<file path="config.mk">
export PLATFORM = ihp-sg13g2
export DESIGN_NAME = risc8_intc
export DESIGN_NICKNAME = d
export VERILOG_FILES = /design/src/rtl/risc8_pkg.sv /design/src/rtl/risc8_intc_prio.sv /design/src/rtl/risc8_intc.sv
export SDC_FILE = /design/constraint.sdc
export NUM_CORES = 1
export LEC_CHECK = 0
export BUFFER_PORTS_ARGS = -buffer_cell sg13g2_buf_2
export CAP_MARGIN = 25
export CORE_AREA = 18 18 81 84
export CTS_BUF_LIST = sg13g2_buf_4 sg13g2_buf_8
export CTS_CLUSTER_SIZE = 8
export DETAILED_ROUTE_END_ITERATION = 10
export DIE_AREA = 0 0 99 102
export GPL_ROUTABILITY_DRIVEN = 0
export HOLD_SLACK_MARGIN = 0.02
export PLACE_DENSITY = 0.83
export REMOVE_ABC_BUFFERS = 1
export SLEW_MARGIN = 40
export SYNTH_ARGS = -nofsm -noshare
export SYNTH_HDL_FRONTEND = slang
export SYNTH_HIERARCHICAL = 1
export SYNTH_SLANG_ARGS = --single-unit
</file>
<file path="constraint.sdc">
create_clock -name clk -period 1.2 [get_ports clk]
set_input_delay 0 -clock clk [delete_from_list [all_inputs] [get_ports clk]]
set_output_delay 0 -clock clk [all_outputs]
set_load 0.03 [all_outputs]
</file>
<file path="src/rtl/risc8_pkg.sv">
// risc8_pkg -- shared types and constants for the RISC8 interrupt controller.
//   e_intc_state    : controller FSM states (IDLE, REQ, SERV)
//   INTC_VEC_STRIDE : word distance between consecutive interrupt vectors
//   intc_vec()      : vector word address for a given source index (mod 256)
package risc8_pkg;

    typedef enum logic [1:0] {
        IDLE = 2'd0,
        REQ  = 2'd1,
        SERV = 2'd2
    } e_intc_state;

    localparam int INTC_VEC_STRIDE = 4;

    function automatic logic [7:0] intc_vec(input logic [7:0] base, input logic [2:0] idx);
        return base + 8'(INTC_VEC_STRIDE) * {5'b0, idx};
    endfunction

endpackage

</file>
<file path="src/rtl/risc8_intc_prio.sv">
// risc8_intc_prio -- combinational lowest-index-first priority encoder.
//   vec   in  N  request vector (already masked)
//   valid out 1  at least one bit of vec set
//   idx   out 3  index of the lowest set bit (0 when none)
module risc8_intc_prio #(
    parameter int N = 4
) (
    input  logic [N-1:0] vec,
    output logic         valid,
    output logic [2:0]   idx
);

    always_comb begin
        valid = |vec;
        idx   = 3'd0;
        // Scan downward so the lowest set index is the last one written.
        for (int i = N - 1; i >= 0; i--) begin
            if (vec[i]) idx = 3'(i);
        end
    end

endmodule

</file>
<file path="src/rtl/risc8_intc.sv">
// risc8_intc -- vectored interrupt controller for the RISC8 core.
//   clk, rst_n       clock, async active-low reset
//   irq_src          level interrupt inputs (synchronous); rising edge raises pending
//   mask_we/wdata    mask register write (1 = enabled)
//   gie_set/gie_clr  global enable pulses (clear wins)
//   intr_req/ack     request handshake with the core
//   intr_id/vec      granted source and its vector word address
//   reti             core executed RETI
//   pend             pending flags
//   flags            GETIF word {gie, in_service, 3'b0, intr_id}
// Optional feature: define RISC8_INTC_NEST_EN to allow higher-priority
// sources to preempt a service in progress (nested interrupts).
module risc8_intc #(
    parameter int         N_IRQ    = 4,
    parameter logic [7:0] VEC_BASE = 8'h04
) (
    input  logic             clk,
    input  logic             rst_n,
    input  logic [N_IRQ-1:0] irq_src,
    input  logic             mask_we,
    input  logic [N_IRQ-1:0] mask_wdata,
    input  logic             gie_set,
    input  logic             gie_clr,
    output logic             intr_req,
    input  logic             intr_ack,
    output logic [2:0]       intr_id,
    output logic [7:0]       intr_vec,
    input  logic             reti,
    output logic [N_IRQ-1:0] pend,
    output logic [7:0]       flags
);
    import risc8_pkg::*;

    e_intc_state      state;
    logic [N_IRQ-1:0] irq_q;
    logic [N_IRQ-1:0] mask;
    logic [N_IRQ-1:0] rise;
    logic [N_IRQ-1:0] pend_n;
    logic             gie;
    logic             cand_vld;
    logic [2:0]       cand_idx;
    logic             ack_take;
    logic             reti_take;
    logic             in_service;

    assign rise      = irq_src & ~irq_q;
    assign ack_take  = (state == REQ) && intr_ack;
    assign reti_take = (state == SERV) && reti;

    risc8_intc_prio #(.N(N_IRQ)) u_cand (
        .vec   (pend & mask),
        .valid (cand_vld),
        .idx   (cand_idx)
    );

    // Grant clears the serviced bit; a coincident rise on that source re-arms it.
    always_comb begin
        pend_n = pend;
        for (int i = 0; i < N_IRQ; i++) begin
            if (ack_take && intr_id == 3'(i)) pend_n[i] = 1'b0;
        end
        pend_n = pend_n | rise;
    end

    always_ff @(posedge clk or negedge rst_n) begin
        if (!rst_n) begin
            irq_q <= '0;
            mask  <= '0;
            pend  <= '0;
            gie   <= 1'b0;
        end else begin
            irq_q <= irq_src;
            pend  <= pend_n;
            if (mask_we) mask <= mask_wdata;
            if (ack_take || gie_clr)      gie <= 1'b0;
            else if (gie_set || reti_take) gie <= 1'b1;
        end
    end

`ifdef RISC8_INTC_NEST_EN
    // One bit per active service level; lowest set bit is the innermost level.
    logic [N_IRQ-1:0] in_svc;
    logic [N_IRQ-1:0] in_svc_set;
    logic [N_IRQ-1:0] in_svc_rest;
    logic             svc_vld;
    logic [2:0]       svc_idx;
    logic             rest_vld;
    logic [2:0]       rest_idx;

    always_comb begin
        in_svc_set = in_svc;
        for (int i = 0; i < N_IRQ; i++) begin
            if (intr_id == 3'(i)) in_svc_set[i] = 1'b1;
        end
    end

    // Drop the innermost level on reti.
    assign in_svc_rest = in_svc & (in_svc - N_IRQ'(1));

    risc8_intc_prio #(.N(N_IRQ)) u_svc (
        .vec   (in_svc),
        .valid (svc_vld),
        .idx   (svc_idx)
    );

    risc8_intc_prio #(.N(N_IRQ)) u_rest (
        .vec   (in_svc_rest),
        .valid (rest_vld),
        .idx   (rest_idx)
    );

    assign in_service = svc_vld;

    always_ff @(posedge clk or negedge rst_n) begin
        if (!rst_n) begin
            state    <= IDLE;
            intr_req <= 1'b0;
            intr_id  <= 3'd0;
            intr_vec <= VEC_BASE;
            in_svc   <= '0;
        end else begin
            case (state)
                IDLE: if (gie && cand_vld) begin
                    state    <= REQ;
                    intr_req <= 1'b1;
                    intr_id  <= cand_idx;
                    intr_vec <= intc_vec(VEC_BASE, cand_idx);
                end
                REQ: if (intr_ack) begin
                    state    <= SERV;
                    intr_req <= 1'b0;
                    in_svc   <= in_svc_set;
                end else if (gie_clr) begin
                    intr_req <= 1'b0;
                    // A withdrawn preemption falls back to the level it interrupted.
                    if (svc_vld) begin
                        state    <= SERV;
                        intr_id  <= svc_idx;
                        intr_vec <= intc_vec(VEC_BASE, svc_idx);
                    end else begin
                        state <= IDLE;
                    end
                end
                SERV: if (reti) begin
                    in_svc <= in_svc_rest;
                    if (rest_vld) begin
                        intr_id  <= rest_idx;
                        intr_vec <= intc_vec(VEC_BASE, rest_idx);
                    end else begin
                        state <= IDLE;
                    end
                end else if (gie && cand_vld && cand_idx < intr_id) begin
                    state    <= REQ;
                    intr_req <= 1'b1;
                    intr_id  <= cand_idx;
                    intr_vec <= intc_vec(VEC_BASE, cand_idx);
                end
                default: begin
                    state    <= IDLE;
                    intr_req <= 1'b0;
                end
            endcase
        end
    end
`else
    assign in_service = (state == SERV);

    always_ff @(posedge clk or negedge rst_n) begin
        if (!rst_n) begin
            state    <= IDLE;
            intr_req <= 1'b0;
            intr_id  <= 3'd0;
            intr_vec <= VEC_BASE;
        end else begin
            case (state)
                IDLE: if (gie && cand_vld) begin
                    state    <= REQ;
                    intr_req <= 1'b1;
                    intr_id  <= cand_idx;
                    intr_vec <= intc_vec(VEC_BASE, cand_idx);
                end
                REQ: if (intr_ack) begin
                    state    <= SERV;
                    intr_req <= 1'b0;
                end else if (gie_clr) begin
                    state    <= IDLE;
                    intr_req <= 1'b0;
                end
                SERV: if (reti) state <= IDLE;
                default: begin
                    state    <= IDLE;
                    intr_req <= 1'b0;
                end
            endcase
        end
    end
`endif

    assign flags = {gie, in_service, 3'b000, intr_id};

endmodule

</file>
Yosys cells after proc, flatten, opt, wreduce, memory -nomap -nowiden
Cells that the tools add are included.

Add/sub/neg operators: 1. Equal/unequal tests: 8. Mux-type cells: 19. Bitwise logic cells: 5. Reductions and logical operators: 16.

Operators by type and width (number): $mux W2 (8); $mux W1 (9); $and A4 B4 Y4 (2); $logic_and A1 B1 Y1 (7); $add A3 B5 Y6 const A (1); $eq A3 B2 Y1 const B (2); $pmux W2 S3 (1); $reduce_and A3 Y1 (2); $ne A2 B2 Y1 const B (2); $not A4 Y4 (1); $or A4 B4 Y4 (1); $reduce_or A4 Y1 (1); $eq A3 B1 Y1 const B (1); $logic_not A3 Y1 (1); $ne A3 B3 Y1 const B (1); $pmux W1 S3 (1); $eq A2 B1 Y1 const B (1); $eq A2 B2 Y1 const B (1); $logic_not A2 Y1 (1); $logic_or A1 B1 Y1 (2); $reduce_and A2 Y1 (1); $reduce_bool A2 Y1 (1); $not A1 Y1 (1).

Bits in registers: 27. Input bits: 15. Word-level logic and storage cells: 57.

Logic depth before layout (Yosys ltp)
Gate-level depths: netlist of run 1.

Depth after elaboration: 6. Gate-level depth with buffers: 6. Depth with buffers taken out: 6.

Hierarchy
Netlist of run 1, hierarchy kept.

By module, submodules not included: risc8_intc (instances 1, cells an instance 94, area an instance 1843.4 um2); risc8_intc_prio (instances 1, cells an instance 8, area an instance 76.2 um2).

Worst setup path before layout of run 1
No wires, ideal clock.

Path type: register to register. Start point: reg pend[0]. End point: reg intr_id[1]. Setup time: 123 ps. Arrival time: 958 ps. Required time: 1077 ps. Setup slack: 119 ps. Cell stages (with the launch flop): 6. Path buffers: 0. Period minus slack after synthesis: 1081 ps. Cells stage by stage: dfrbpq_1 > and2_1 > nand3b_1 > nand3b_1 > nor2_2 > mux2_1.

Cells in the longest elaborated chain, start to end: 4. Elaborated cells on any way between the ends: 5.

RTL lines: from (decl) (line risc8_intc.sv:29) `output logic [N_IRQ-1:0] pend,`; from (signal assigned) (line risc8_intc.sv:73) `pend <= pend_n;`; $and A4 B4 Y4 (line risc8_intc.sv:51) `.vec (pend & mask),`; $reduce_or A4 Y1 (line risc8_intc_prio.sv:14) `valid = |vec;`; net cand_vld (line risc8_intc.sv:40) `logic cand_vld;`; $logic_and A1 B1 Y1 (line risc8_intc.sv:176) `IDLE: if (gie && cand_vld) begin`; $reduce_and A2 Y1 (no line); to (signal assigned) (line risc8_intc.sv:179) `intr_id <= cand_idx;`; to (decl) (line risc8_intc.sv:26) `output logic [2:0] intr_id,`.

The timed path passes the listed nets, and every way through them passes these cells. A chain may end at the register's enable or synchronous reset.

Final worst setup path of run 1
Start point: reg pend[3]. End point: reg intr_vec[4].

Cells in the longest elaborated chain, start to end: 6. Elaborated cells on any way between the ends: 9.

RTL lines: $and A4 B4 Y4 (line risc8_intc.sv:51); $mux W2 (4 in series) (line risc8_intc_prio.sv:18) `if (vec[i]) idx = 3'(i);`; net cand_idx[1] (line risc8_intc.sv:41) `logic [2:0] cand_idx;`; $add A3 B5 Y6 (line risc8_pkg.sv:16) `return base + 8'(INTC_VEC_STRIDE) * {5'b0, idx};`; to (signal assigned) (line risc8_intc.sv:180) `intr_vec <= intc_vec(VEC_BASE, cand_idx);`; to (decl) (line risc8_intc.sv:27) `output logic [7:0] intr_vec,`.

The timed path passes the listed nets, and every way through them passes these cells.

==> results.yml, run 1 <==
status:
  outcome: "complete, no violations"
grt:
  track_usage_pct: 5.21
  grt_overflow: 0
  grt_pass1_wl_um: 5450
  grt_max_degree: 9
  antenna_found_initial: 0
  grt_pass1_vias: 826
sta:
  finalSetupViolations: 0
  timing.fmax_mhz: 926
  tns_ns: 0
  drv_fanout: 0
  fin_crit_sh_pct: 90.0
  period_minus_slack_ns: 1.08
  rsz0062_at_grt: "false"
  hold_viol_final: 0
  skew_ns: 0.00323
  worst_pin_slew_ns: 0.304
  relSlewSlack_pct: 87.9
  slew_viol_final: 0
critical_path:
  cp_num_buf_inv: 0
  slowest_delay_ns: 0.25
  crit_path_cell_trace: "and2_1 -> nor2_2 -> nor3_1 -> nand2_1 -> xnor2_1 -> mux2_1"
  cp_max_fo: 4
  cp.required_ns: 1.27
  r2r_slack_ns: 0.12
  slowest_stage: "nor3_1"
  path_delay_family: "simple AND/OR/NAND/NOR gates"
  worstSetupPathType: "flip-flop to flip-flop"
  cp_data_arrival_time_ns: 1.15
  start_kind: "flip-flop"
  critPathCaptureType: "flip-flop"
pwr:
  leakage_uw: 0.115
  vdd_drop_max_v: 0.00742
  pwr-share-clk_pct: 12.7
  p_sw_share_pct: 28.0
  powerDensity_nw_per_um2: 1020
  seq_power_share_pct: 55.8
  p_switching_uw: 693
  combPwrFrac_pct: 31.5
  p_int_uw: 1780
route:
  drtPass1Iterations: 4
  top_layer_used: "Metal4"
  drtIter0Drc: 43
  ant_nets: 0
  vias: 782
  wl_per_cell_um: 24.2
  wirelength_metal2_um: 1990
  metal4WireLength_um: 32
  wl_metal3_um: 1500
  drc: 0
  drt-total-wl_um: 3530
  avgViaCountPerCell: 5.36
synth:
  yosysTopAreaCell: "dfrbpq_1"
  ys_dominant_reg_cell: "dfrbpq_1"
  syn_area_per_cell_um2: 18.8
  synth_area_um2: 1920
  yosysMostFrequentCell: "dfrbpq_1"
  synthDistinctLibCells: 22
  synth_top_cells_by_area: "dfrbpq_1, mux2_1, buf_1"
  synth_top_area_share_pct: 58.7
  yosysWarnings: 4
  synth_seq_area_share_pct: 58.7
  synth_seq_cells: 23
  syn_inst: 102
  yosys-top-cells-count: "dfrbpq_1, buf_1, mux2_1, inv_1, nand2b_1"
clock_network:
  cts_tree: "done"
  numCtsBuffers: 5
  cts_root_buf: "buf_4"
  clock-sinks: 23
  cts_max_level: 2
  path_clk_slew_ns: 0.04
  clockBufferDepth: 2
  clkLatencyLatePin_ns: 0.19
final_layout:
  finalNetCount: 162
  finalCoreUtilization_pct: 60.8
  syn2layout_area_growth_pct: 26.9
  multiInputGateArea_um2: 630
  seq_area_um2: 1130
  antennaDiodeCount: 0
  drive_above_1_share_pct: 27.4
  nFillCells: 209
die:
  nWellTaps: 0
  die-width_um: 99
  die_h_um: 102
  start_util_pct: 47.9
  dieArea_um2: 10100
  pin_count: 39
  placement_rows: 17
  core_um2: 4010
place:
  io_buffers: 31
  hpwl_um: 2730
flow_run:
  maxCapViolations: 0
min_path:
  hp-class: "primary input to asynchronous set/reset pin"
-- cells by family (layout without fill, tap and decap cells) --
group / Yosys count / count (layout) / share of synthesized area [%]
other cells: 2 / 8 / 0.756
compound gates: 10 / 10 / 5.01
simple gates: 31 / 31 / 15.9
mux: 11 / 11 / 10.4
xor+xnor: 2 / 2 / 1.51
buf+inv: 23 / 61 / 7.75
flops: 23 / 23 / 58.7
-- power by group through the flow --
stage / Combinational, µW / Sequential, µW / Clock [µW]
floorplan: 332 / 1530 / 0
global placement: 711 / 1390 / 0
detailed placement: 727 / 1390 / 0
CTS: 750 / 1380 / 321
global route: 839 / 1400 / 359
finish: 779 / 1380 / 314
-- repair_timing --
item	4_1_cts	5_1_grt
endpoints found under the hold margin	14	0
hold buffers	10	0
gates resized for setup	0	0
setup endpoints to repair	0	3
setup buffers	0	1
-- worst paths after layout --
| path | start | end | cells past startpoint |
|---|---|---|---|
| worst max-delay path | pend[3]$_DFF_PN0_ | intr_vec[4]$_DFFE_PN0P_ | 6 |
| worst min register to register | irq_q[0]$_DFF_PN0_ | pend[0]$_DFF_PN0_ | 2 |
| worst min-delay path | rst_n | intr_id[0]$_DFFE_PN0P_ | 1 |
| min in group clk | intr_ack | state[0]$_DFFE_PN0P_ | 3 |
| max in group asynchronous | rst_n | intr_id[2]$_DFFE_PN0P_ | 2 |
| worst max register to register | pend[3]$_DFF_PN0_ | intr_vec[4]$_DFFE_PN0P_ | 6 |
-- stage by stage --
stage	hold slack (ns)	total power [µW]	instances	area, µm²	setup WS, ns
after detailed placement	0.101	2120	129	2170	0.105
final	0.0350	2480	146	2440	0.120
after global routing	0.0286	2600	146	2440	0.00469
after CTS	0.0310	2450	145	2410	0.0871
after global placement	0.0991	2100	129	2170	0.156
after floorplan	0.0322	1860	95	1870	0.113
-- state kept, by name (all words and copies together), names as in the netlist --
signal,cells
gie,1
irq_q,4
state,2
intr_req,1
intr_vec,4
pend,4
mask,4
intr_id,3
-- routing by layer --
| layer | vias up | GRT usage, % |
|---|---|---|
| Metal1 | 426 | - |
| Metal2 | 348 | 13.7 |
| Metal3 | 8 | 7.77 |
| Metal4 | 0 | 0 |
| Metal5 | - | 0 |
-- cell type report --
class	instances	share of cell area, %
Multi-Input combinational cell	54	25.8
Tie cell	8	2.38
Clock buffer	5	2.98
Inverter	10	2.23
Sequential cell	23	46.2
Timing Repair Buffer	45	20.1
Clock inverter	1	0.223
-- layout by cell type (no fill, tap or decap), types with 3 or more instances in the layout --
cell / instances
dlygate4sd3_1: 10
and2_1: 5
nand2b_1: 8
tielo: 8
buf_2: 31
inv_1: 11
buf_1: 3
buf_4: 5
a21oi_1: 3
dfrbpq_1: 23
nor4_1: 5
o21ai_1: 6
mux2_1: 11
Note: power is estimated with default switching activity, not from simulation.
==> inputs of run 2 (changes only) <==
Settings changed: REMOVE_ABC_BUFFERS 1 to unset.
==> run 2 against run 1 <==
  * Worst setup slack got worse by 0.022 ns
  * Sequential power barely moved
  * Critical path type unchanged
  * Clock skew barely moved
  * Non-clock buffer count fell by 1
  * Combinational power fell by 5.3%
  * Largest cell class unchanged
  * Sequential share of layout area rose by 0.45 points
  * Power fell by 1.4%
  * Global-route usage rose by 0.16 points
==> results.yml, run 2 (synthesis results as in run 1) <==
clock_network:
  ctsHoldBuffers: 10
  cts_tree: "done"
  cts_max_level: 2
  clkLatencyLatePin_ns: 0.19
  clock-sinks: 23
  path_clk_slew_ns: 0.04
  cts_root_buf: "buf_4"
  clockBufferDepth: 2
  cts_resized: 0
  numCtsBuffers: 5
  post-cts-setup-buffers: 0
critical_path:
  worstSetupPathType: "flip-flop to flip-flop"
  r2r_slack_ns: 0.1
  regToRegEndpoint: "intr_id[0]$_DFFE_PN0P_"
  cp_max_fo: 7
  r2r_start: "pend[0]$_DFF_PN0_"
  critPathCaptureType: "flip-flop"
  cp.required_ns: 1.28
  start_kind: "flip-flop"
  ff2ff_path_depth: 5
  cp_data_arrival_time_ns: 1.18
sta:
  finalSetupViolations: 0
  drv_fanout: 0
  skew_ns: 0.00291
  relSlewSlack_pct: 89.1
  worst_pin_slew_ns: 0.274
  slew_viol_final: 0
  hold_viol_final: 0
  period_minus_slack_ns: 1.10
  timing.fmax_mhz: 908
  tns_ns: 0
  rsz0062_at_grt: "false"
  fin_crit_sh_pct: 91.8
pwr:
  power_uw: 2440
  vdd_drop_max_v: 0.00376
  leakage_uw: 0.114
  powerDensity_nw_per_um2: 1010
route:
  drt-total-wl_um: 3610
  drc: 0
  drtIter0Drc: 59
  avgViaCountPerCell: 5.25
  vias: 761
  drtPass1Iterations: 4
  ant_nets: 0
  wl_per_cell_um: 24.9
die:
  die-width_um: 99
  dieArea_um2: 10100
  pin_count: 39
  die_h_um: 102
  placement_rows: 17
  core_um2: 4010
  start_util_pct: 47.9
  nWellTaps: 0
final_layout:
  syn2layout_area_growth_pct: 25.7
  drive_above_1_share_pct: 26.9
  final_common_cell: "buf_2"
  finalNetCount: 161
  finalCoreUtilization_pct: 60.2
  mostFrequentLayoutCells: "buf_2, dfrbpq_1, inv_1, mux2_1, dlygate4sd3_1"
  antennaDiodeCount: 0
grt:
  grt_max_degree: 9
  grt_overflow: 0
  grt_pass1_wl_um: 5670
  antenna_found_initial: 0
  track_usage_pct: 5.37
  grt_pass1_vias: 820
place:
  hpwl_um: 2850
  io_buffers: 31
min_path:
  hp-class: "primary input to asynchronous set/reset pin"
flow_run:
  maxCapViolations: 0
status:
  outcome: "complete, no violations"
## run 2: area by class of cell
type                    count  area [µm²]
flip-flops and latches     23        1130
tie cells                   8        58.1
multi-input cells          54         630
clock inverters             1        5.44
clock buffers               5        72.6
inverters                  10        54.4
repair buffers             44         466
fillers                   215        1600
## run 2: metrics by stage
step	setup slack, ns	cell area (µm²)	hold WS, ns	instances
6_report	0.0982	2410	0.0480	145
5_1_grt	0.00509	2410	0.0494	145
4_1_cts	0.0972	2410	0.0484	145
3_5_place_dp	0.107	2170	0.0986	129
3_3_place_gp	0.165	2170	0.0973	129
2_1_floorplan	0.119	1960	0.0322	108
## run 2: worst max-delay path by stage
stage / from / end / slack, ns
6_report: pend[0]$_DFF_PN0_ / intr_id[0]$_DFFE_PN0P_ / 0.1
5_1_grt: pend[0]$_DFF_PN0_ / intr_id[0]$_DFFE_PN0P_ / 0.005
4_1_cts: pend[0]$_DFF_PN0_ / intr_vec[4]$_DFFE_PN0P_ / 0.1
3_5_place_dp: pend[0]$_DFF_PN0_ / intr_vec[3]$_DFFE_PN0P_ / 0.11
3_3_place_gp: pend[0]$_DFF_PN0_ / intr_vec[3]$_DFFE_PN0P_ / 0.16
2_1_floorplan: pend[0]$_DFF_PN0_ / intr_id[1]$_DFFE_PN0P_ / 0.12
## run 2: layer usage
| layer | routed length, µm | vias to the layer above | track usage (%) |
|---|---|---|---|
| Metal1 | - | 423 | - |
| Metal2 | 2090 | 332 | 14.2 |
| Metal3 | 1500 | 6 | 7.95 |
| Metal4 | 28 | 0 | 0 |
| Metal5 | 0 | - | 0 |
## run 2: power breakdown
| group | switching, µW | internal, µW | total (µW) |
|---|---|---|---|
| Combinational | 418 | 320 | 738 |
| Sequential | 112 | 1280 | 1390 |
| Clock | 154 | 156 | 309 |
## run 2: critical path, stage by stage, from the launching register on
cell,delay [ns]
dfrbpq_1,0.21
and2_1,0.12
nand3b_1,0.10
nand3b_1,0.15
nor2_2,0.21
mux2_1,0.21
